This run uses the ASAP7 PDK with modified .lib files. The gates' delay, capacitance and power values were changed, so the results differ from those of the original ASAP7. The other PDK files (.lef, .gds, wire RC) are unchanged.

File: config.mk
export PLATFORM = asap7
export DESIGN_NAME = code_comb_seq_flat
export DESIGN_NICKNAME = d
export VERILOG_FILES = /design/src/rtl/code_comb_seq_if.sv /design/src/rtl/code_comb_seq.sv /design/src/flat_wrapper.sv
export SDC_FILE = /design/constraint.sdc
export NUM_CORES = 1
export LEC_CHECK = 0
export BC_NLDM_LIB_FILES = /design/modified/asap7sc7p5t_AO_RVT_FF_nldm_211120.lib /design/modified/asap7sc7p5t_INVBUF_RVT_FF_nldm_220122.lib /design/modified/asap7sc7p5t_OA_RVT_FF_nldm_211120.lib /design/modified/asap7sc7p5t_SIMPLE_RVT_FF_nldm_211120.lib /design/modified/asap7sc7p5t_SEQ_RVT_FF_nldm_220123.lib
export CORE_ASPECT_RATIO = 0.7
export CORE_MARGIN = 2
export CORE_UTILIZATION = 55
export CORNER = BC
export DETAILED_ROUTE_END_ITERATION = 10
export DONT_BUFFER_PORTS = 1
export GPL_TIMING_DRIVEN = 1
export PLACE_DENSITY = 0.76
export SYNTH_ARGS = -nofsm -noshare
export SYNTH_HDL_FRONTEND = slang
export SYNTH_SLANG_ARGS = --single-unit
File: constraint.sdc
# times in ps, capacitances in fF
create_clock -name sysclk -period 910 [get_ports sysclk]
set_input_delay 91 -clock sysclk [delete_from_list [all_inputs] [get_ports sysclk]]
set_output_delay 91 -clock sysclk [all_outputs]
set_load 5 [all_outputs]
File: src/rtl/code_comb_seq_if.sv
// Result stream between the sweep controller and its consumer.
interface code_comb_seq_if;
    logic       out_valid;
    logic       out_ready;
    logic [7:0] out_result;
    logic [5:0] out_mm;
    logic       out_last;

    modport master (
        output out_valid,
        output out_result,
        output out_mm,
        output out_last,
        input  out_ready
    );

    modport slave (
        input  out_valid,
        input  out_result,
        input  out_mm,
        input  out_last,
        output out_ready
    );
endinterface

File: src/rtl/code_comb_seq.sv
// Sweep controller: walks index pairs {M,m} through an external comb datapath,
// registers each result, hands it out with valid/ready and keeps a running checksum.
module code_comb_seq #(
    parameter int unsigned CHK_W = 14
) (
    input  logic                 sysclk,
    input  logic                 rst_n,
    input  logic                 start,
    input  logic                 abort,
    input  logic [1:0]           mode,
    input  logic [31:0]          data_in,
    input  logic [5:0]           mm_cfg,
    output logic [31:0]          comb_data,
    output logic [5:0]           mm_o,
    input  logic [7:0]           comb_result,
    code_comb_seq_if.master      out_if,
    output logic                 busy,
    output logic                 done,
    output logic [CHK_W-1:0]     checksum
);

    typedef enum logic [1:0] {StIdle, StRun, StHold, StDone} state_e;

    state_e             state_q, state_d;
    logic [31:0]        comb_data_q, comb_data_d;
    logic [1:0]         mode_q, mode_d;
    logic [5:0]         pair_q, pair_d;
    logic               valid_q, valid_d;
    logic [7:0]         result_q, result_d;
    logic [5:0]         mm_q, mm_d;
    logic               last_q, last_d;
    logic [CHK_W-1:0]   checksum_q, checksum_d;

    logic [5:0]         first_pair;
    logic [5:0]         next_pair;
    logic               pair_final;

    // Pair sequencing: diagonal steps M and m together (+9), full counts 0..63.
    always_comb begin
        first_pair = (mode[1]) ? mm_cfg : 6'd0;
        next_pair  = (mode_q == 2'd0) ? pair_q + 6'd9 : pair_q + 6'd1;
        unique case (mode_q)
            2'd0:    pair_final = (pair_q == 6'o77);
            2'd1:    pair_final = (pair_q == 6'd63);
            default: pair_final = 1'b1;
        endcase
    end

    // Next-state logic; abort wins over a simultaneous handshake.
    always_comb begin
        state_d     = state_q;
        comb_data_d = comb_data_q;
        mode_d      = mode_q;
        pair_d      = pair_q;
        valid_d     = valid_q;
        result_d    = result_q;
        mm_d        = mm_q;
        last_d      = last_q;
        checksum_d  = checksum_q;
        unique case (state_q)
            StIdle: begin
                if (start) begin
                    comb_data_d = data_in;
                    mode_d      = mode;
                    pair_d      = first_pair;
                    checksum_d  = '0;
                    state_d     = StRun;
                end
            end
            StRun: begin
                if (abort) begin
                    valid_d = 1'b0;
                    state_d = StIdle;
                end else begin
                    valid_d  = 1'b1;
                    result_d = comb_result;
                    mm_d     = pair_q;
                    last_d   = pair_final;
                    state_d  = StHold;
                end
            end
            StHold: begin
                if (abort) begin
                    valid_d = 1'b0;
                    state_d = StIdle;
                end else if (out_if.out_ready) begin
                    checksum_d = checksum_q + {{(CHK_W - 8){1'b0}}, result_q};
                    valid_d    = 1'b0;
                    if (last_q) begin
                        state_d = StDone;
                    end else begin
                        pair_d  = next_pair;
                        state_d = StRun;
                    end
                end
            end
            StDone: begin
                state_d = StIdle;
            end
            default: state_d = StIdle;
        endcase
    end

    // State and datapath registers.
    always_ff @(posedge sysclk or negedge rst_n) begin
        if (!rst_n) begin
            state_q     <= StIdle;
            comb_data_q <= '0;
            mode_q      <= '0;
            pair_q      <= '0;
            valid_q     <= 1'b0;
            result_q    <= '0;
            mm_q        <= '0;
            last_q      <= 1'b0;
            checksum_q  <= '0;
        end else begin
            state_q     <= state_d;
            comb_data_q <= comb_data_d;
            mode_q      <= mode_d;
            pair_q      <= pair_d;
            valid_q     <= valid_d;
            result_q    <= result_d;
            mm_q        <= mm_d;
            last_q      <= last_d;
            checksum_q  <= checksum_d;
        end
    end

    // Outputs; mm_o is forced to 0 in IDLE so the datapath sees a quiet index.
    always_comb begin
        comb_data         = comb_data_q;
        mm_o              = (state_q == StIdle) ? 6'd0 : pair_q;
        busy              = (state_q != StIdle);
        done              = (state_q == StDone);
        checksum          = checksum_q;
        out_if.out_valid  = valid_q;
        out_if.out_result = result_q;
        out_if.out_mm     = mm_q;
        out_if.out_last   = last_q;
    end

endmodule

File: src/flat_wrapper.sv
// flat-port wrapper written by rule: the top's interface ports become plain ports
module code_comb_seq_flat 
#(
    parameter int unsigned CHK_W = 14
)
  (sysclk, rst_n, start, abort, mode, data_in, mm_cfg, comb_data, mm_o, comb_result, busy, done, checksum, out_if_out_valid, out_if_out_result, out_if_out_mm, out_if_out_last, out_if_out_ready);
  code_comb_seq_if out_if_i ();
  input  logic sysclk;
  input  logic rst_n;
  input  logic start;
  input  logic abort;
  input  logic [1:0] mode;
  input  logic [31:0] data_in;
  input  logic [5:0] mm_cfg;
  output logic [31:0] comb_data;
  output logic [5:0] mm_o;
  input  logic [7:0] comb_result;
  output logic busy;
  output logic done;
  output logic [CHK_W-1:0] checksum;
  output wire logic [$bits(out_if_i.out_valid)-1:0] out_if_out_valid;
  output wire logic [$bits(out_if_i.out_result)-1:0] out_if_out_result;
  output wire logic [$bits(out_if_i.out_mm)-1:0] out_if_out_mm;
  output wire logic [$bits(out_if_i.out_last)-1:0] out_if_out_last;
  input wire logic [$bits(out_if_i.out_ready)-1:0] out_if_out_ready;
  assign out_if_out_valid = out_if_i.out_valid;
  assign out_if_out_result = out_if_i.out_result;
  assign out_if_out_mm = out_if_i.out_mm;
  assign out_if_out_last = out_if_i.out_last;
  assign out_if_i.out_ready = out_if_out_ready;
  code_comb_seq #(.CHK_W(CHK_W)) u_core (.sysclk(sysclk), .rst_n(rst_n), .start(start), .abort(abort), .mode(mode), .data_in(data_in), .mm_cfg(mm_cfg), .comb_data(comb_data), .mm_o(mm_o), .comb_result(comb_result), .out_if(out_if_i), .busy(busy), .done(done), .checksum(checksum));
endmodule
File: asap7_excerpts/config.mk
# Some lines of asap7/config.mk
# The design's config.mk overrides what is set with ?=.
export DONT_USE_CELLS          = *x1p*_ASAP7* *xp*_ASAP7*
export DONT_USE_CELLS          += SDF* ICG*
export PLACE_DENSITY ?= 0.60
export MIN_ROUTING_LAYER       ?= M2
export MIN_CLK_ROUTING_LAYER   ?= M4
export MAX_ROUTING_LAYER       ?= M7
File: asap7_excerpts/tech.lef
# Some lines of asap7/lef/asap7_tech_1x_201209.lef
LAYER M1
  TYPE ROUTING ;
  DIRECTION VERTICAL ;
  PITCH 0.036 ;
  WIDTH 0.018 ;
END M1
LAYER M2
  TYPE ROUTING ;
  DIRECTION HORIZONTAL ;
  WIDTH 0.018 ;
  PITCH 0.045 0.036 ;
END M2
LAYER M3
  TYPE ROUTING ;
  DIRECTION VERTICAL ;
  PITCH 0.036 ;
  WIDTH 0.018 ;
END M3
LAYER M4
  TYPE ROUTING ;
  DIRECTION HORIZONTAL ;
  PITCH 0.048 ;
  WIDTH 0.024 ;
END M4
LAYER M5
  TYPE ROUTING ;
  DIRECTION VERTICAL ;
  PITCH 0.048 ;
  WIDTH 0.024 ;
END M5
LAYER M6
  TYPE ROUTING ;
  DIRECTION HORIZONTAL ;
  PITCH 0.064 ;
  WIDTH 0.032 ;
END M6
LAYER M7
  TYPE ROUTING ;
  DIRECTION VERTICAL ;
  PITCH 0.064 ;
  WIDTH 0.032 ;
  TYPE ROUTING ;
  DIRECTION VERTICAL ;
END M7
# Some lines of asap7/lef/asap7sc7p5t_28_R_1x_220121a.lef
SITE asap7sc7p5t
  CLASS CORE ;
  SIZE 0.054 BY 0.270 ;
END asap7sc7p5t
File: asap7_excerpts/setRC.tcl
# Some lines of asap7/setRC.tcl
# kohm/um and fF/um, for estimates until the routed wires are extracted.
set_layer_rc -layer M2 -resistance 4.62311E-02 -capacitance 1.84542E-01
set_layer_rc -layer M3 -resistance 3.63251E-02 -capacitance 1.53955E-01
set_layer_rc -layer M4 -resistance 2.03083E-02 -capacitance 1.89434E-01
set_layer_rc -layer M5 -resistance 1.93005E-02 -capacitance 1.71593E-01
set_layer_rc -layer M6 -resistance 1.18619E-02 -capacitance 1.76146E-01
set_layer_rc -layer M7 -resistance 1.25311E-02 -capacitance 1.47030E-01
set_wire_rc -signal -resistance 3.23151E-02 -capacitance 1.73323E-01
set_wire_rc -clock -resistance 5.13971E-02 -capacitance 1.44549E-01
File: asap7_excerpts/modified/cells.lib
/* modified .lib (not the original values) */
/* Excerpt of the modified library that the flow read. It holds, for a selection of cell families,
   the type with the most total area after synthesis of run 1. Some cells of the worst setup path
   after layout of run 1 are included. Some of that path's arcs have their delay table, with only
   the index points near the path's slews and loads. Of an arc's conditions, only those that set its
   delay on the path are kept. The other tables are samples, cut to their first index points. Units
   and nominal conditions, the same in each file, are given once. Other cells, attributes and tables
   are omitted. */
/* /design/modified/asap7sc7p5t_AO_RVT_FF_nldm_211120.lib (modified) */
library (asap7sc7p5t_AO_RVT_FF_nldm_211120) {
  delay_model : table_lookup;
  capacitive_load_unit (1,ff);
  leakage_power_unit : "1pW";
  time_unit : "1ps";
  voltage_unit : "1V";
  nom_voltage : 0.77;
  lu_table_template (delay_template_7x7_x1) {
    variable_1 : input_net_transition;
    variable_2 : total_output_net_capacitance;
  }
  power_lut_template (power_template_7x7_x1) {
    variable_1 : input_transition_time;
    variable_2 : total_output_net_capacitance;
  }
  cell (AO21x1_ASAP7_75t_R) {
    area : 0.08748;
    leakage_power () {
      value : 140.246;
    }
    pin (Y) {
      direction : output;
      function : "(A1 * A2) + (B)";
      max_capacitance : 46.08;
      internal_power () {
        related_pin : "B";
        when : "(!A1 * !A2)";
        rise_power (power_template_7x7_x1) {
          index_1 ("5, 10, 20");
          index_2 ("0.72, 1.44");
          values ( \
            "0.120826, 0.12651", \
            "0.115025, 0.119702", \
            "0.111628, 0.115867" \
          );
        }
      }
    }
    pin (A1) {
      direction : input;
      capacitance : 0.427806;
    }
    pin (A2) {
      direction : input;
      capacitance : 0.437579;
    }
    pin (B) {
      direction : input;
      capacitance : 0.437779;
    }
  }
  cell (AO221x1_ASAP7_75t_R) {
    area : 0.1458;
    pin (Y) {
      direction : output;
      function : "(A1 * A2) + (B1 * B2) + (C)";
      max_capacitance : 46.08;
      timing () {
        related_pin : "C";
        timing_sense : positive_unate;
        timing_type : combinational;
        when : "(A1 * !A2 * B1 * !B2)";
        cell_fall (delay_template_7x7_x1) {
          index_1 ("10, 20");
          index_2 ("0.72, 1.44");
          values ( \
            "37.3542, 41.706", \
            "41.1787, 45.5181" \
          );
        }
      }
    }
    pin (A1) {
      direction : input;
      capacitance : 0.361835;
    }
    pin (A2) {
      direction : input;
      capacitance : 0.338246;
    }
    pin (B1) {
      direction : input;
      capacitance : 0.3936;
    }
    pin (B2) {
      direction : input;
      capacitance : 0.370934;
    }
    pin (C) {
      direction : input;
      capacitance : 0.368744;
    }
  }
}
/* /design/modified/asap7sc7p5t_INVBUF_RVT_FF_nldm_220122.lib (modified) */
library (asap7sc7p5t_INVBUF_RVT_FF_nldm_211120) {
  lu_table_template (delay_template_7x7_x1) {
    variable_1 : input_net_transition;
    variable_2 : total_output_net_capacitance;
  }
  cell (BUFx2_ASAP7_75t_R) {
    area : 0.0729;
    leakage_power () {
      value : 174.827;
    }
    pin (Y) {
      direction : output;
      function : "A";
      max_capacitance : 92.16;
      timing () {
        related_pin : "A";
        timing_sense : positive_unate;
        timing_type : combinational;
        cell_rise (delay_template_7x7_x1) {
          index_1 ("5, 10, 20");
          index_2 ("1.44, 2.88");
          values ( \
            "22.2011, 26.2022", \
            "24.8687, 28.8597", \
            "29.5963, 33.5623" \
          );
        }
      }
    }
    pin (A) {
      direction : input;
      capacitance : 0.386618;
    }
  }
  cell (INVx1_ASAP7_75t_R) {
    area : 0.04374;
    leakage_power () {
      value : 44.6842;
    }
    pin (Y) {
      direction : output;
      function : "!A";
      max_capacitance : 46.08;
      timing () {
        related_pin : "A";
        timing_sense : negative_unate;
        timing_type : combinational;
        cell_rise (delay_template_7x7_x1) {
          index_1 ("40, 80, 160");
          index_2 ("2.88, 5.76, 11.52");
          values ( \
            "37.7356, 53.8711, 80.75", \
            "50.7954, 72.5178, 105.061", \
            "68.7433, 98.3833, 141.85" \
          );
        }
      }
    }
    pin (A) {
      direction : input;
      capacitance : 0.451253;
    }
  }
}
/* /design/modified/asap7sc7p5t_OA_RVT_FF_nldm_211120.lib (modified) */
library (asap7sc7p5t_OA_RVT_FF_nldm_211120) {
  lu_table_template (delay_template_7x7_x1) {
    variable_1 : input_net_transition;
    variable_2 : total_output_net_capacitance;
  }
  cell (OA211x2_ASAP7_75t_R) {
    area : 0.11664;
    pin (Y) {
      direction : output;
      function : "(A1 * B * C) + (A2 * B * C)";
      max_capacitance : 92.16;
      timing () {
        related_pin : "A1";
        timing_sense : positive_unate;
        timing_type : combinational;
        cell_fall (delay_template_7x7_x1) {
          index_1 ("10, 20, 40");
          index_2 ("1.44, 2.88");
          values ( \
            "45.8287, 51.3122", \
            "50.0531, 55.5035", \
            "58.076, 63.6318" \
          );
        }
      }
    }
    pin (A1) {
      direction : input;
      capacitance : 0.405875;
    }
    pin (A2) {
      direction : input;
      capacitance : 0.427814;
    }
    pin (B) {
      direction : input;
      capacitance : 0.327763;
    }
    pin (C) {
      direction : input;
      capacitance : 0.335446;
    }
  }
  cell (OA21x2_ASAP7_75t_R) {
    area : 0.10206;
    leakage_power () {
      value : 134.968;
    }
    pin (Y) {
      direction : output;
      function : "(A1 * B) + (A2 * B)";
      max_capacitance : 92.16;
      timing () {
        related_pin : "A2";
        timing_sense : positive_unate;
        timing_type : combinational;
        cell_fall (delay_template_7x7_x1) {
          index_1 ("20, 40, 80");
          index_2 ("1.44, 2.88");
          values ( \
            "41.7241, 46.5179", \
            "50.9175, 55.911", \
            "64.1886, 69.4299" \
          );
        }
      }
    }
    pin (A1) {
      direction : input;
      capacitance : 0.463768;
    }
    pin (A2) {
      direction : input;
      capacitance : 0.486368;
    }
    pin (B) {
      direction : input;
      capacitance : 0.477241;
    }
  }
}
/* /design/modified/asap7sc7p5t_SIMPLE_RVT_FF_nldm_211120.lib (modified) */
library (asap7sc7p5t_SIMPLE_RVT_FF_nldm_250407) {
  lu_table_template (delay_template_7x7) {
    variable_1 : input_net_transition;
    variable_2 : total_output_net_capacitance;
  }
  power_lut_template (power_template_7x7) {
    variable_1 : input_transition_time;
    variable_2 : total_output_net_capacitance;
  }
  cell (AND2x2_ASAP7_75t_R) {
    area : 0.08748;
    cell_leakage_power : 96.8729;
    leakage_power () {
      value : 96.8729;
    }
    pin (Y) {
      direction : output;
      function : "(A * B)";
      max_capacitance : 92.16;
      timing () {
        related_pin : "A";
        timing_sense : positive_unate;
        timing_type : combinational;
        cell_rise (delay_template_7x7) {
          index_1 ("5, 10");
          index_2 ("1.44, 2.88");
          values ( \
            "22.7227, 26.6135", \
            "24.2394, 28.1265" \
          );
        }
      }
      internal_power () {
        related_pin : "B";
        rise_power (power_template_7x7) {
          index_1 ("5, 10");
          index_2 ("1.44, 2.88");
          values ( \
            "0.461979, 0.477406", \
            "0.454994, 0.468478" \
          );
        }
      }
    }
    pin (A) {
      direction : input;
      capacitance : 0.531595;
    }
    pin (B) {
      direction : input;
      capacitance : 0.54239;
    }
  }
  cell (FAx1_ASAP7_75t_R) {
    area : 0.20412;
    pin (CON) {
      direction : output;
      function : "(!A * !B) + (!A * !CI) + (!B * !CI)";
      max_capacitance : 46.08;
      timing () {
        related_pin : "B";
        timing_sense : negative_unate;
        timing_type : combinational;
        when : "(A * !CI)";
        cell_fall (delay_template_7x7) {
          index_1 ("80, 160");
          index_2 ("1.44, 2.88");
          values ( \
            "62.4571, 80.4348", \
            "78.6519, 102.325" \
          );
        }
      }
    }
    pin (SN) {
      direction : output;
      function : "(A * B * !CI) + (A * !B * CI) + (!A * B * CI) + (!A * !B * !CI)";
      max_capacitance : 46.08;
    }
    pin (A) {
      direction : input;
      capacitance : 1.369;
    }
    pin (B) {
      direction : input;
      capacitance : 1.50213;
    }
    pin (CI) {
      direction : input;
      capacitance : 1.10636;
    }
  }
  cell (MAJx2_ASAP7_75t_R) {
    area : 0.13122;
    cell_leakage_power : 137.678;
    leakage_power () {
      value : 137.678;
    }
    pin (Y) {
      direction : output;
      function : "(A * B) + (A * C) + (B * C)";
      max_capacitance : 92.16;
      timing () {
        related_pin : "C";
        timing_sense : positive_unate;
        timing_type : combinational;
        when : "(!A * B)";
        cell_fall (delay_template_7x7) {
          index_1 ("80, 160");
          index_2 ("1.44, 2.88");
          values ( \
            "66.1105, 71.6406", \
            "82.7423, 88.7061" \
          );
        }
      }
    }
    pin (A) {
      direction : input;
      capacitance : 0.44226;
    }
    pin (B) {
      direction : input;
      capacitance : 0.837969;
    }
    pin (C) {
      direction : input;
      capacitance : 0.72163;
    }
  }
  cell (NAND2x1_ASAP7_75t_R) {
    area : 0.08748;
    cell_leakage_power : 119.757;
    leakage_power () {
      value : 119.757;
    }
    pin (Y) {
      direction : output;
      function : "(!A) + (!B)";
      max_capacitance : 46.08;
      timing () {
        related_pin : "A";
        timing_sense : negative_unate;
        timing_type : combinational;
        cell_rise (delay_template_7x7) {
          index_1 ("5, 10");
          index_2 ("0.72, 1.44");
          values ( \
            "10.6243, 13.3674", \
            "12.8698, 15.6292" \
          );
        }
      }
    }
    pin (A) {
      direction : input;
      capacitance : 0.949502;
    }
    pin (B) {
      direction : input;
      capacitance : 0.950884;
    }
  }
  cell (NOR2x1_ASAP7_75t_R) {
    area : 0.08748;
    cell_leakage_power : 43.5793;
    leakage_power () {
      value : 43.5793;
    }
    pin (Y) {
      direction : output;
      function : "(!A * !B)";
      max_capacitance : 46.08;
      timing () {
        related_pin : "A";
        timing_sense : negative_unate;
        timing_type : combinational;
        cell_rise (delay_template_7x7) {
          index_1 ("5, 10, 20");
          index_2 ("0.72, 1.44");
          values ( \
            "12.4933, 15.9716", \
            "14.7373, 18.3267", \
            "17.6284, 21.9079" \
          );
        }
      }
    }
    pin (A) {
      direction : input;
      capacitance : 0.773502;
    }
    pin (B) {
      direction : input;
      capacitance : 0.783975;
    }
  }
  cell (OR2x2_ASAP7_75t_R) {
    area : 0.08748;
    cell_leakage_power : 122.819;
    leakage_power () {
      value : 122.819;
    }
    pin (Y) {
      direction : output;
      function : "(A) + (B)";
      max_capacitance : 92.16;
      timing () {
        related_pin : "A";
        timing_sense : positive_unate;
        timing_type : combinational;
        cell_rise (delay_template_7x7) {
          index_1 ("5, 10");
          index_2 ("1.44, 2.88");
          values ( \
            "18.8545, 21.9635", \
            "20.9146, 24.0156" \
          );
        }
      }
    }
    pin (A) {
      direction : input;
      capacitance : 0.516707;
    }
    pin (B) {
      direction : input;
      capacitance : 0.514838;
    }
  }
  cell (TIEHIx1_ASAP7_75t_R) {
    area : 0.04374;
    cell_leakage_power : 0.942682;
    leakage_power () {
      value : 0.942682;
    }
    pin (H) {
      direction : output;
      function : "1";
    }
  }
  cell (XOR2x2_ASAP7_75t_R) {
    area : 0.16038;
    cell_leakage_power : 271.278;
    leakage_power () {
      value : 271.278;
    }
    pin (Y) {
      direction : output;
      function : "(A * !B) + (!A * B)";
      max_capacitance : 92.16;
      timing () {
        related_pin : "A";
        timing_sense : non_unate;
        timing_type : combinational;
        cell_rise (delay_template_7x7) {
          index_1 ("5, 10");
          index_2 ("1.44, 2.88");
          values ( \
            "35.9105, 39.9295", \
            "38.1916, 42.217" \
          );
        }
      }
    }
    pin (A) {
      direction : input;
      capacitance : 0.707036;
    }
    pin (B) {
      direction : input;
      capacitance : 0.768035;
    }
  }
}
/* /design/modified/asap7sc7p5t_SEQ_RVT_FF_nldm_220123.lib (modified) */
library (asap7sc7p5t_SEQ_RVT_FF_nldm_220123) {
  lu_table_template (delay_template_7x7) {
    variable_1 : input_net_transition;
    variable_2 : total_output_net_capacitance;
  }
  power_lut_template (passive_power_template_7x1) {
    variable_1 : input_transition_time;
  }
  cell (DFFASRHQNx1_ASAP7_75t_R) {
    area : 0.37908;
    leakage_power () {
      value : 198.298;
    }
    pin (QN) {
      direction : output;
      function : "IQN";
      max_capacitance : 46.08;
      timing () {
        related_pin : "CLK";
        timing_sense : non_unate;
        timing_type : rising_edge;
        cell_fall (delay_template_7x7) {
          index_1 ("20, 40");
          index_2 ("1.44, 2.88");
          values ( \
            "80.1453, 91.4674", \
            "87.5681, 98.8737" \
          );
        }
      }
    }
    pin (CLK) {
      direction : input;
      capacitance : 0.483026;
      internal_power () {
        when : "(!D * !RESETN * !SETN * !QN)";
        rise_power (passive_power_template_7x1) {
          index_1 ("5, 10");
          values ( \
            "0.344535, 0.33955" \
          );
        }
      }
    }
    pin (D) {
      direction : input;
      capacitance : 0.598492;
    }
    pin (RESETN) {
      direction : input;
      capacitance : 0.770793;
    }
    pin (SETN) {
      direction : input;
      capacitance : 1.11788;
    }
    ff (IQN,IQNN) {
      clear : "!SETN";
      clocked_on : "CLK";
      next_state : "!D";
      preset : "!RESETN";
    }
  }
}
Results with the modified .lib:
Cells and area after synthesis of run 1, for the excerpt's cell types
- cells by type (cell ; count ; area of all instances (um^2)):
    DFFASRHQNx1 ; 72 ; 27.294
    AO21x1 ; 59 ; 5.161
    AND2x2 ; 53 ; 4.636
    INVx1 ; 70 ; 3.062
    NOR2x1 ; 24 ; 2.100
    NAND2x1 ; 19 ; 1.662
    BUFx2 ; 22 ; 1.604
    OA21x2 ; 15 ; 1.531
    OA211x2 ; 9 ; 1.050
    XOR2x2 ; 5 ; 0.802
    MAJx2 ; 4 ; 0.525
    OR2x2 ; 6 ; 0.525
    AO221x1 ; 3 ; 0.437
    FAx1 ; 2 ; 0.408
    TIEHIx1 ; 1 ; 0.044
    types not in the excerpt (25) ; 62 ; 7.523
    all cells ; 426 ; 58.364

Slew, load and delay along the final worst setup path of run 1
With extracted wires. A load is pins plus wire; the timer also models wire resistance, so a delay can differ from the table's value at that load.
- kind: flip-flop to flip-flop
- launch clock arrival: 79.6 ps
- arc by arc (cell ; arc ; edge in and out ; wire delay to the input (ps) ; input slew (ps) ; fanout ; output load (fF) ; arc delay (ps) ; arrival at the output (ps)):
    DFFASRHQNx1 ; CLK -> QN ; rise -> fall ; 0.0 ; 27.8 ; 4 ; 2.69 ; 92.7 ; 172.3
    INVx1 ; A -> Y ; fall -> rise ; 0.1 ; 46.8 ; 2 ; 7.02 ; 62.8 ; 235.2
    FAx1 ; B -> CON ; rise -> fall ; 0.3 ; 89.8 ; 2 ; 1.64 ; 67.0 ; 302.5
    MAJx2 ; C -> Y ; fall -> fall ; 0.1 ; 81.0 ; 3 ; 2.79 ; 71.3 ; 373.9
    OA21x2 ; A2 -> Y ; fall -> fall ; 0.4 ; 28.2 ; 2 ; 1.22 ; 44.7 ; 419.0
    OA211x2 ; A1 -> Y ; fall -> fall ; 0.0 ; 15.5 ; 2 ; 1.32 ; 47.7 ; 466.7
    OA211x2 ; A1 -> Y ; fall -> fall ; 0.0 ; 22.5 ; 1 ; 0.42 ; 47.2 ; 514.0
    AO221x1 ; C -> Y ; fall -> fall ; 0.0 ; 18.3 ; 1 ; 0.68 ; 40.3 ; 554.3
- arrival time: 554.3 ps
- required time: 984.6 ps
- setup slack: 430.3 ps

Results with the modified .lib:
==> results of run 1 <==
[cell families (layout without fill, tap and decap cells)]
logic type / Yosys count / count (layout) / share of synthesized area (%)
compound gates: 111 / 111 / 20.4
xor+xnor: 9 / 9 / 2.47
fa+ha+maj: 6 / 6 / 1.60
buf+inv: 100 / 95 / 9.14
flops: 72 / 72 / 46.8
other cells: 1 / 72 / 0.0749
simple gates: 127 / 127 / 19.5
[cell type report]
cell class | instances | share of cell area (%)
clock inverters | 4 | 0.593
well taps | 62 | 2.83
flip-flops and latches | 72 | 42.7
multi-input cells | 253 | 40.2
repair buffers | 5 | 0.753
clock buffers | 12 | 2.85
inverters | 74 | 5.16
tie cells | 72 | 4.93
[per-layer routing]
metal  wire length, µm  track usage [%]  vias up
M5                 104             3.52        0
M1                   -                -     1418
M4                 211             5.27      109
M6                   0                0        0
M2                 452             15.9     2160
M7                   0                0        -
M3                 543             13.4      337
[Yosys cell counts, types with 5 or more instances]
master and number:
DFFASRHQNx1 72, INVx1 70, AO21x1 59, AND2x2 53
NOR2x1 24, BUFx2 22, NAND2x1 19, OA21x2 15
AND3x1 9, OA211x2 9, AOI21x1 6, OR2x2 6
AND4x1 5, OR3x1 5, XOR2x2 5
[worst paths after layout]
check                              startpoint  depth (start not counted)                   end  slack, ps
hold / removal                          rst_n                          1  u_core.comb_data[19]          7
max in group asynchronous               rst_n                          1   u_core.comb_data[8]        853
setup reg to reg           u_core.checksum[1]                          7    u_core.checksum[6]        430
setup / recovery           u_core.checksum[1]                          7    u_core.checksum[6]        430
min in group sysclk               data_in[16]                          1  u_core.comb_data[16]         13
hold reg to reg            u_core.checksum[0]                          1    u_core.checksum[0]         80
[critical path: cells and delay by family (launching register included)]
family	cells	cell delay, ps
AOI/OAI and AO/OA	4	180
adders and majority gates	2	138
DFF	1	93
buffers and inverters	1	63
[sequential cells by signal, summed over array words and instances (netlist names)]
register / count
u_core.out_if.out_valid: 1
u_core.checksum: 14
u_core.pair_q: 6
u_core.out_if.out_last: 1
u_core.out_if.out_result: 8
u_core.out_if.out_mm: 6
u_core.comb_data: 32
u_core.state_q: 2
u_core.mode_q: 2
[power by group]
part	total (µW)	internal (µW)	switching (µW)
clock network	105	64.3	40.6
logic	196	65.7	130
registers	185	159	26.5
total	486	289	197
[metrics by stage]
step           utilization (%)  power (µW)  setup WS (ps)  cells
2_1_floorplan                -         370            441    497
3_3_place_gp              59.8         380            446    534
3_5_place_dp              59.8         383            437    534
4_1_cts                   62.2         489            432    552
5_1_grt                   62.3         504            419    554
6_report                  62.3         486            430    554
==> results.sh, run 1 <==
export IMPL_outcome="finished clean"
export IMPL_cts_sinks=72
export IMPL_synth_top_area_share_pct=46.8
export IMPL_area_growth_pct=9.52
export IMPL_path_max_fanout=4
export IMPL_cts_buffers=9
export IMPL_hold_class="primary input to async pin"
export IMPL_placed_cell_area_um2=61.3
export IMPL_htree_levels=3
export IMPL_route_antenna_remaining_nets=0
export IMPL_vias_per_cell=7.26
export IMPL_portBuffers=0
export IMPL_grt_pass1_wl_um=1990
export IMPL_start_util_pct=56.9
export IMPL_wl_um=1310
export IMPL_worst_ir_drop_vdd_uv=2060
export IMPL_postLayoutCellArea_um2=63.9
export IMPL_grt_max_degree=73
export IMPL_final_nets=542
export IMPL_drt_iter0_markers=106
export IMPL_critPathCaptureType="register"
export IMPL_core_area_um2=103
export IMPL_path_class="register to register"
export IMPL_maxCapViolations=0
export IMPL_synth_top_cell_by_area="DFFASRHQNx1"
export IMPL_post_cts_setup_buffer_count=0
export IMPL_grt_pass1_vias=3614
export IMPL_dieHeight_um=12.6
export IMPL_setup_violations=0
export IMPL_overflow=0
export IMPL_crit_top_cell="OA211x2"
export IMPL_worst_pin_slew_ps=210
export IMPL_cts_hold_buf=2
export IMPL_hpwlAfterDp_um=1010
export IMPL_power_density_mw_per_mm2=7600
export IMPL_syn_cell_area_um2=58.4
export IMPL_fp_row_count=31
export IMPL_grt_use_total_pct=7.64
export IMPL_layout_min_cycle_time_ps=480
export IMPL_wl_per_cell_um=2.37
export IMPL_dieWidth_um=16.3
export IMPL_slowest_stage="DFFASRHQNx1"
export IMPL_dr_pass1_iters=3
export IMPL_slew_headroom_pct=34.5
export IMPL_final_cell_mix="DFFASRHQNx1 (72), TIEHIx1 (72), INVx1 (70), AO21x1 (59), AND2x2 (53)"
export IMPL_grt_setup_unrepaired="false"
export IMPL_synthArstFlopShare_pct=100
export IMPL_slew_viol_final=0
export IMPL_regArea_um2=27.3
export IMPL_path_cells="INVx1, FAx1, MAJx2, OA21x2, OA211x2, OA211x2, AO221x1"
export IMPL_skew_ps=4.01
export IMPL_num_vias=4024
export IMPL_antenna_cells=0
export IMPL_worstPathRequired_ps=985
export IMPL_boundaryPins=123
export IMPL_cts_tree="built"
export IMPL_die_area_um2=206
export IMPL_setup_tns_ps=0
export IMPL_syn_instance_count=426
export IMPL_slowest_delay_ps=93
export IMPL_cp_start_kind="register"
export IMPL_synth_seq_cells=72
export IMPL_gp_congestion=0.563
export IMPL_fin_crit_sh_pct=52.7
export IMPL_fmax_mhz=2080
export IMPL_ys_flop_type="DFFASRHQNx1"
export IMPL_synth_warnings=1
export IMPL_drive_gt1_share_pct=25.6
export IMPL_ys_types=40
export IMPL_hold_slack_ps=7.00
export IMPL_clock_latency_ps=80
export IMPL_cts_path_max_buffers=2
export IMPL_avgSynthCellArea_um2=0.137
export IMPL_synth_seq_area_share_pct=46.8
export IMPL_cp_data_arrival_time_ps=554
export IMPL_multiInputGateArea_um2=25.7
export IMPL_clk_pin_slew_ps=29
export IMPL_synth_area_leaders="DFFASRHQNx1 (47%), AO21x1 (8.8%), AND2x2 (7.9%)"
export IMPL_cts_root_buf="BUFx4"
export IMPL_finalHoldViolCount=0
export IMPL_drc_errors=0
export IMPL_nFillCells=558
export IMPL_cellLeakagePower_uw=0.0388
No activity file was read; power rests on OpenSTA's default activity.
==> inputs of run 2 (changes only) <==
Clock period 910 ps to 490 ps, I/O delays scaled along.
Results with the modified .lib:
==> run 2 against run 1 <==
Against the previous run: worst setup slack got worse by 370 ps; sequential cell count stayed put; power grew 93%; via count increased by 9.7%; critical path type unchanged; critical endpoint unchanged; largest cell class unchanged; combinational power is 100% higher.
==> results.sh, run 2 (synthesis results as in run 1) <==
export IMPL_r2r_cells=7
export IMPL_routed_wl_m3_um=636
export IMPL_overflow=0
export IMPL_finalHoldViolCount=0
export IMPL_drc_errors=0
export IMPL_gp_congestion=0.562
export IMPL_reg2reg_from="u_core.checksum[1]"
export IMPL_worst_ir_drop_vdd_uv=3230
export IMPL_fin_crit_sh_pct=87.9
export IMPL_critPathCapture="u_core.checksum[6]"
export IMPL_num_vias=4414
export IMPL_start_util_pct=56.9
export IMPL_dp_slack_ps=65.5
export IMPL_hold_class="primary input to register"
export IMPL_outcome="finished clean"
export IMPL_grt_use_total_pct=8.24
export IMPL_path_class="register to register"
export IMPL_grt_pass1_vias=4108
export IMPL_antenna_cells=0
export IMPL_slew_viol_final=0
export IMPL_final_nets=634
export IMPL_grt_pass1_wl_um=2160
export IMPL_core_area_um2=103
export IMPL_p_int_uw=562
export IMPL_p_sw_uw=376
export IMPL_route_antenna_remaining_nets=0
export IMPL_cellLeakagePower_uw=0.0476
export IMPL_skew_ps=4.12
export IMPL_grt_max_degree=65
export IMPL_cts_root_buf="BUFx4"
export IMPL_dieHeight_um=12.6
export IMPL_fin_cells=645
export IMPL_cts_sinks=72
export IMPL_htree_levels=3
export IMPL_cts_buffers=9
export IMPL_seqPwrFrac_pct=36.6
export IMPL_clkPwrFrac_pct=20.7
export IMPL_grt_setup_unrepaired="false"
export IMPL_fmax_mhz=2320
export IMPL_layout_min_cycle_time_ps=431
export IMPL_largest_reg_flops=32
export IMPL_setup_tns_ps=0
export IMPL_combPwrFrac_pct=42.6
export IMPL_vias_per_cell=6.84
export IMPL_die_area_um2=206
export IMPL_setup_violations=0
export IMPL_power_density_mw_per_mm2=13200
export IMPL_fin_ws_ps=59.2
export IMPL_fp_row_count=31
export IMPL_slew_headroom_pct=43.5
export IMPL_critPathCaptureType="register"
export IMPL_drive_gt1_share_pct=37.2
export IMPL_cp_startpoint="u_core.checksum[1]"
export IMPL_post_cts_setup_buffer_count=0
export IMPL_clk_pin_slew_ps=29
export IMPL_wl_m4_um=203
export IMPL_dp_cells=540
export IMPL_m2Wirelength_um=471
export IMPL_worstPathRequired_ps=565
export IMPL_path_max_fanout=4
export IMPL_r2r_end="u_core.checksum[6]"
export IMPL_final_common_cell="BUFx2"
export IMPL_maxCapViolations=0
export IMPL_dr_pass1_iters=4
export IMPL_hpwlAfterDp_um=1010
export IMPL_wl_um=1420
export IMPL_drt_iter0_markers=97
export IMPL_cts_path_max_buffers=2
export IMPL_dieWidth_um=16.3
export IMPL_clock_latency_ps=81
export IMPL_cp_data_arrival_time_ps=506
export IMPL_boundaryPins=123
export IMPL_portBuffers=0
export IMPL_wl_per_cell_um=2.21
export IMPL_cts_tree="built"
export IMPL_reg2reg_slack_ps=59
export IMPL_cp_start_kind="register"
export IMPL_worst_pin_slew_ps=181
export IMPL_netSwitchingFraction_pct=40.1
export IMPL_area_growth_pct=21.2
export IMPL_final_cell_mix="BUFx2 (88), DFFASRHQNx1 (72), TIEHIx1 (72), INVx1 (70), AO21x1 (59)"
run 2: cell count changes in the layout (fill, tap and decap cells not counted):
cell,delta
BUFx24,+1
BUFx12,-2
BUFx2,+85
BUFx6f,+1
BUFx3,+6
run 2: worst min-delay path by stage:
stage	slack, ps	to	depth (start not counted)	startpoint
2_1_floorplan	19	u_core.checksum[0]	0	rst_n
3_3_place_gp	22	u_core.comb_data[21]	0	rst_n
3_5_place_dp	23	u_core.comb_data[21]	0	rst_n
4_1_cts	0.2	u_core.comb_data[10]	3	data_in[10]
5_1_grt	0.02	u_core.out_if.out_result[0]	3	comb_result[0]
6_report	2	u_core.comb_data[29]	3	data_in[29]
run 2: critical path, cell delays in order, from the launching register on:
cell	delay [ps]
DFFASRHQNx1	92
INVx1	34
FAx1	53
MAJx2	66
OA21x2	45
OA211x2	48
OA211x2	47
AO221x1	41
run 2: what timing repair did:
item / 4_1_cts / 5_1_grt
hold buffers: 74 / 16
endpoints found under the hold margin: 123 / 16
endpoints found under the setup margin: 0 / 0
run 2: power by group through the flow:
| stage | clock network, µW | registers [µW] | logic (µW) |
|---|---|---|---|
| finish | 194 | 344 | 399 |
| global route | 203 | 348 | 418 |
| CTS | 196 | 343 | 397 |
| detailed placement | 0 | 349 | 367 |
| global placement | 0 | 347 | 363 |
| floorplan | 0 | 327 | 361 |
run 2: cell type report:
cell class                 instances  area [µm²]
fill                             524        31.8
inverter                          74        3.30
clock inverter                     4       0.379
clock buffer                      11        1.79
multi-input combinational        253        25.7
sequential                        72        27.3
timing repair buffer              97        7.35
tap                               62        1.81
tie                               72        3.15
run 2: per-stage QoR:
step / cell area, µm² / util (%) / hold slack (ps) / power [µW]
final: 70.8 / 69.0 / 2.37 / 937
after global routing: 70.8 / 69.0 / 0.0190 / 969
after CTS: 69.6 / 67.8 / 0.214 / 936
after detailed placement: 61.8 / 60.3 / 22.6 / 716
after global placement: 61.8 / 60.3 / 21.9 / 711
after floorplan: 61.5 / - / 18.7 / 688
run 2: metal layers:
| metal | GRT usage, % | part of all wire (%) | vias up |
|---|---|---|---|
| M1 | - | - | 1601 |
| M2 | 16.8 | 33 | 2354 |
| M3 | 15.5 | 45 | 349 |
| M4 | 4.84 | 14 | 106 |
| M5 | 3.65 | 7.8 | 4 |
| M6 | 0 | 0 | 0 |
| M7 | 0 | 0 | - |
==> inputs of run 3 (changes only) <==
Settings changed: CTS_CLUSTER_DIAMETER from default to 25, REMOVE_ABC_BUFFERS from default to 1.
Results with the modified .lib:
==> run 3 against run 2 <==
Against the previous run: die area is the same; critical path depth did not move; fmax fell by 0.55%; first-iteration DRC count up 10%; combinational power is 2% lower; cell area grew 0.25%.
==> results.sh, run 3 (synthesis results as in run 1) <==
export IMPL_outcome="finished clean"
export IMPL_drc_errors=0
export IMPL_hpwlAfterDp_um=1020
export IMPL_nFillCells=526
export IMPL_finalHoldViolCount=0
export IMPL_hold_class="primary input to register"
export IMPL_grt_use_total_pct=8.04
export IMPL_final_nets=629
export IMPL_num_vias=4420
export IMPL_r2r_end="u_core.checksum[6]"
export IMPL_largest_reg_flops=32
export IMPL_dieHeight_um=12.6
export IMPL_regArea_um2=27.3
export IMPL_critPathCaptureType="register"
export IMPL_path_max_fanout=4
export IMPL_vias_per_cell=6.91
export IMPL_hold_depth=3
export IMPL_grt_setup_unrepaired="false"
export IMPL_cts_root_buf="BUFx4"
export IMPL_slew_headroom_pct=41.3
export IMPL_slowest_stage="DFFASRHQNx1"
export IMPL_dr_pass1_iters=4
export IMPL_slowest_delay_ps=93
export IMPL_boundaryPins=123
export IMPL_path_buf_inv=1
export IMPL_fp_row_count=31
export IMPL_setup_tns_ps=0
export IMPL_worstHoldStart="data_in[9]"
export IMPL_reg2reg_slack_ps=57
export IMPL_layout_min_cycle_time_ps=433
export IMPL_final_common_cell="BUFx2"
export IMPL_routed_wl_m3_um=676
export IMPL_fmax_mhz=2310
export IMPL_drt_iter0_markers=107
export IMPL_worst_pin_slew_ps=188
export IMPL_m2Wirelength_um=443
export IMPL_worst_ir_drop_vdd_uv=3420
export IMPL_holdPathEnd="u_core.comb_data[9]"
export IMPL_r2r_cells=7
export IMPL_route_antenna_remaining_nets=0
export IMPL_drive_gt1_share_pct=36.7
export IMPL_setup_violations=0
export IMPL_start_util_pct=56.9
export IMPL_path_cells="INVx1, FAx1, MAJx2, OA21x2, OA211x2, OA211x2, AO221x1"
export IMPL_overflow=0
export IMPL_power_density_mw_per_mm2=13500
export IMPL_cts_buffers=9
export IMPL_slew_viol_final=0
export IMPL_htree_levels=3
export IMPL_skew_ps=3.77
export IMPL_cp_data_arrival_time_ps=508
export IMPL_multiInputGateArea_um2=25.7
export IMPL_wl_m4_um=172
export IMPL_dieWidth_um=16.3
export IMPL_antenna_cells=0
export IMPL_grt_pass1_wl_um=2120
export IMPL_postLayoutCellArea_um2=70.9
export IMPL_gp_congestion=0.569
export IMPL_cts_tree="built"
export IMPL_placed_cell_area_um2=61.8
export IMPL_cts_sinks=72
export IMPL_hold_slack_ps=3.94
export IMPL_core_area_um2=103
export IMPL_area_growth_pct=21.5
export IMPL_wl_um=1390
export IMPL_reg2reg_from="u_core.checksum[1]"
export IMPL_clock_latency_ps=80
export IMPL_grt_pass1_vias=3993
export IMPL_cts_path_max_buffers=2
export IMPL_cellLeakagePower_uw=0.0480
export IMPL_path_class="register to register"
export IMPL_worstPathRequired_ps=564
export IMPL_clk_pin_slew_ps=29
export IMPL_portBuffers=0
export IMPL_cp_start_kind="register"
export IMPL_die_area_um2=206
export IMPL_grt_max_degree=73
export IMPL_final_cell_mix="BUFx2 (84), DFFASRHQNx1 (72), TIEHIx1 (72), INVx1 (70), AO21x1 (59)"
export IMPL_wl_per_cell_um=2.17
export IMPL_finalPower_uw=957
export IMPL_critical_path_top_delay_family="compound AO/OA/AOI/OAI gates"
export IMPL_crit_top_cell="OA211x2"
export IMPL_fin_crit_sh_pct=88.4
export IMPL_maxCapViolations=0
## run 3: cell count changes in the layout (fill, tap and decap cells not counted)
cell,delta
BUFx2,-4
BUFx24,+1
BUFx3,-1
BUFx6f,-1
BUFx8,+1
CKINVDCx5p33,+1
INVx6,-2
## run 3: metrics by stage
step           cells  utilization (%)  setup WS, ps
3_3_place_gp     539             60.2          75.6
4_1_cts          621             67.8          60.2
5_1_grt          640             69.1          50.4
6_report         640             69.1          56.8
3_5_place_dp     539             60.2          65.2
2_1_floorplan    471                -          41.0
## run 3: final cells by class
type	count	area share [%]
Sequential cell	72	38.5
Multi-Input combinational cell	253	36.2
Timing Repair Buffer	92	9.87
Inverter	74	4.65
Tie cell	72	4.44
Clock buffer	12	3.14
Tap cell	62	2.55
Clock inverter	3	0.658
## run 3: worst max path at each step
stage	slack, ps	depth (start not counted)	start	to
6_report	57	7	u_core.checksum[1]	u_core.checksum[6]
5_1_grt	50	7	u_core.checksum[1]	u_core.checksum[6]
4_1_cts	60	7	u_core.checksum[1]	u_core.checksum[6]
3_5_place_dp	65	7	u_core.checksum[1]	u_core.checksum[6]
3_3_place_gp	76	7	u_core.checksum[1]	u_core.checksum[6]
2_1_floorplan	41	7	u_core.checksum[1]	u_core.checksum[6]
## run 3: worst reg2reg max path: stages (launching register included)
cell	delay [ps]
DFFASRHQNx1	93
INVx1	34
FAx1	53
MAJx2	66
OA21x2	45
OA211x2	48
OA211x2	48
AO221x1	40
## run 3: where the power goes
part / switching [µW] / leakage, µW / internal, µW
sequential: 47.7 / 0.00846 / 295
clock: 75.0 / 0.00439 / 148
combinational: 249 / 0.0351 / 141
## run 3: repair_timing
item,in CTS,in global routing
setup buffers,0,0
endpoints found under the hold margin,122,19
setup endpoints to repair,0,0
hold buffers,67,19
## run 3: per-layer routing
metal  part of all wire (%)  GRT usage (%)  up-vias
M1                        -              -     1590
M2                       32           15.8     2395
M3                       49           16.2      335
M4                       12           4.21      100
M5                      7.0           3.20        0
M6                        0              0        0
M7                        0              0        -
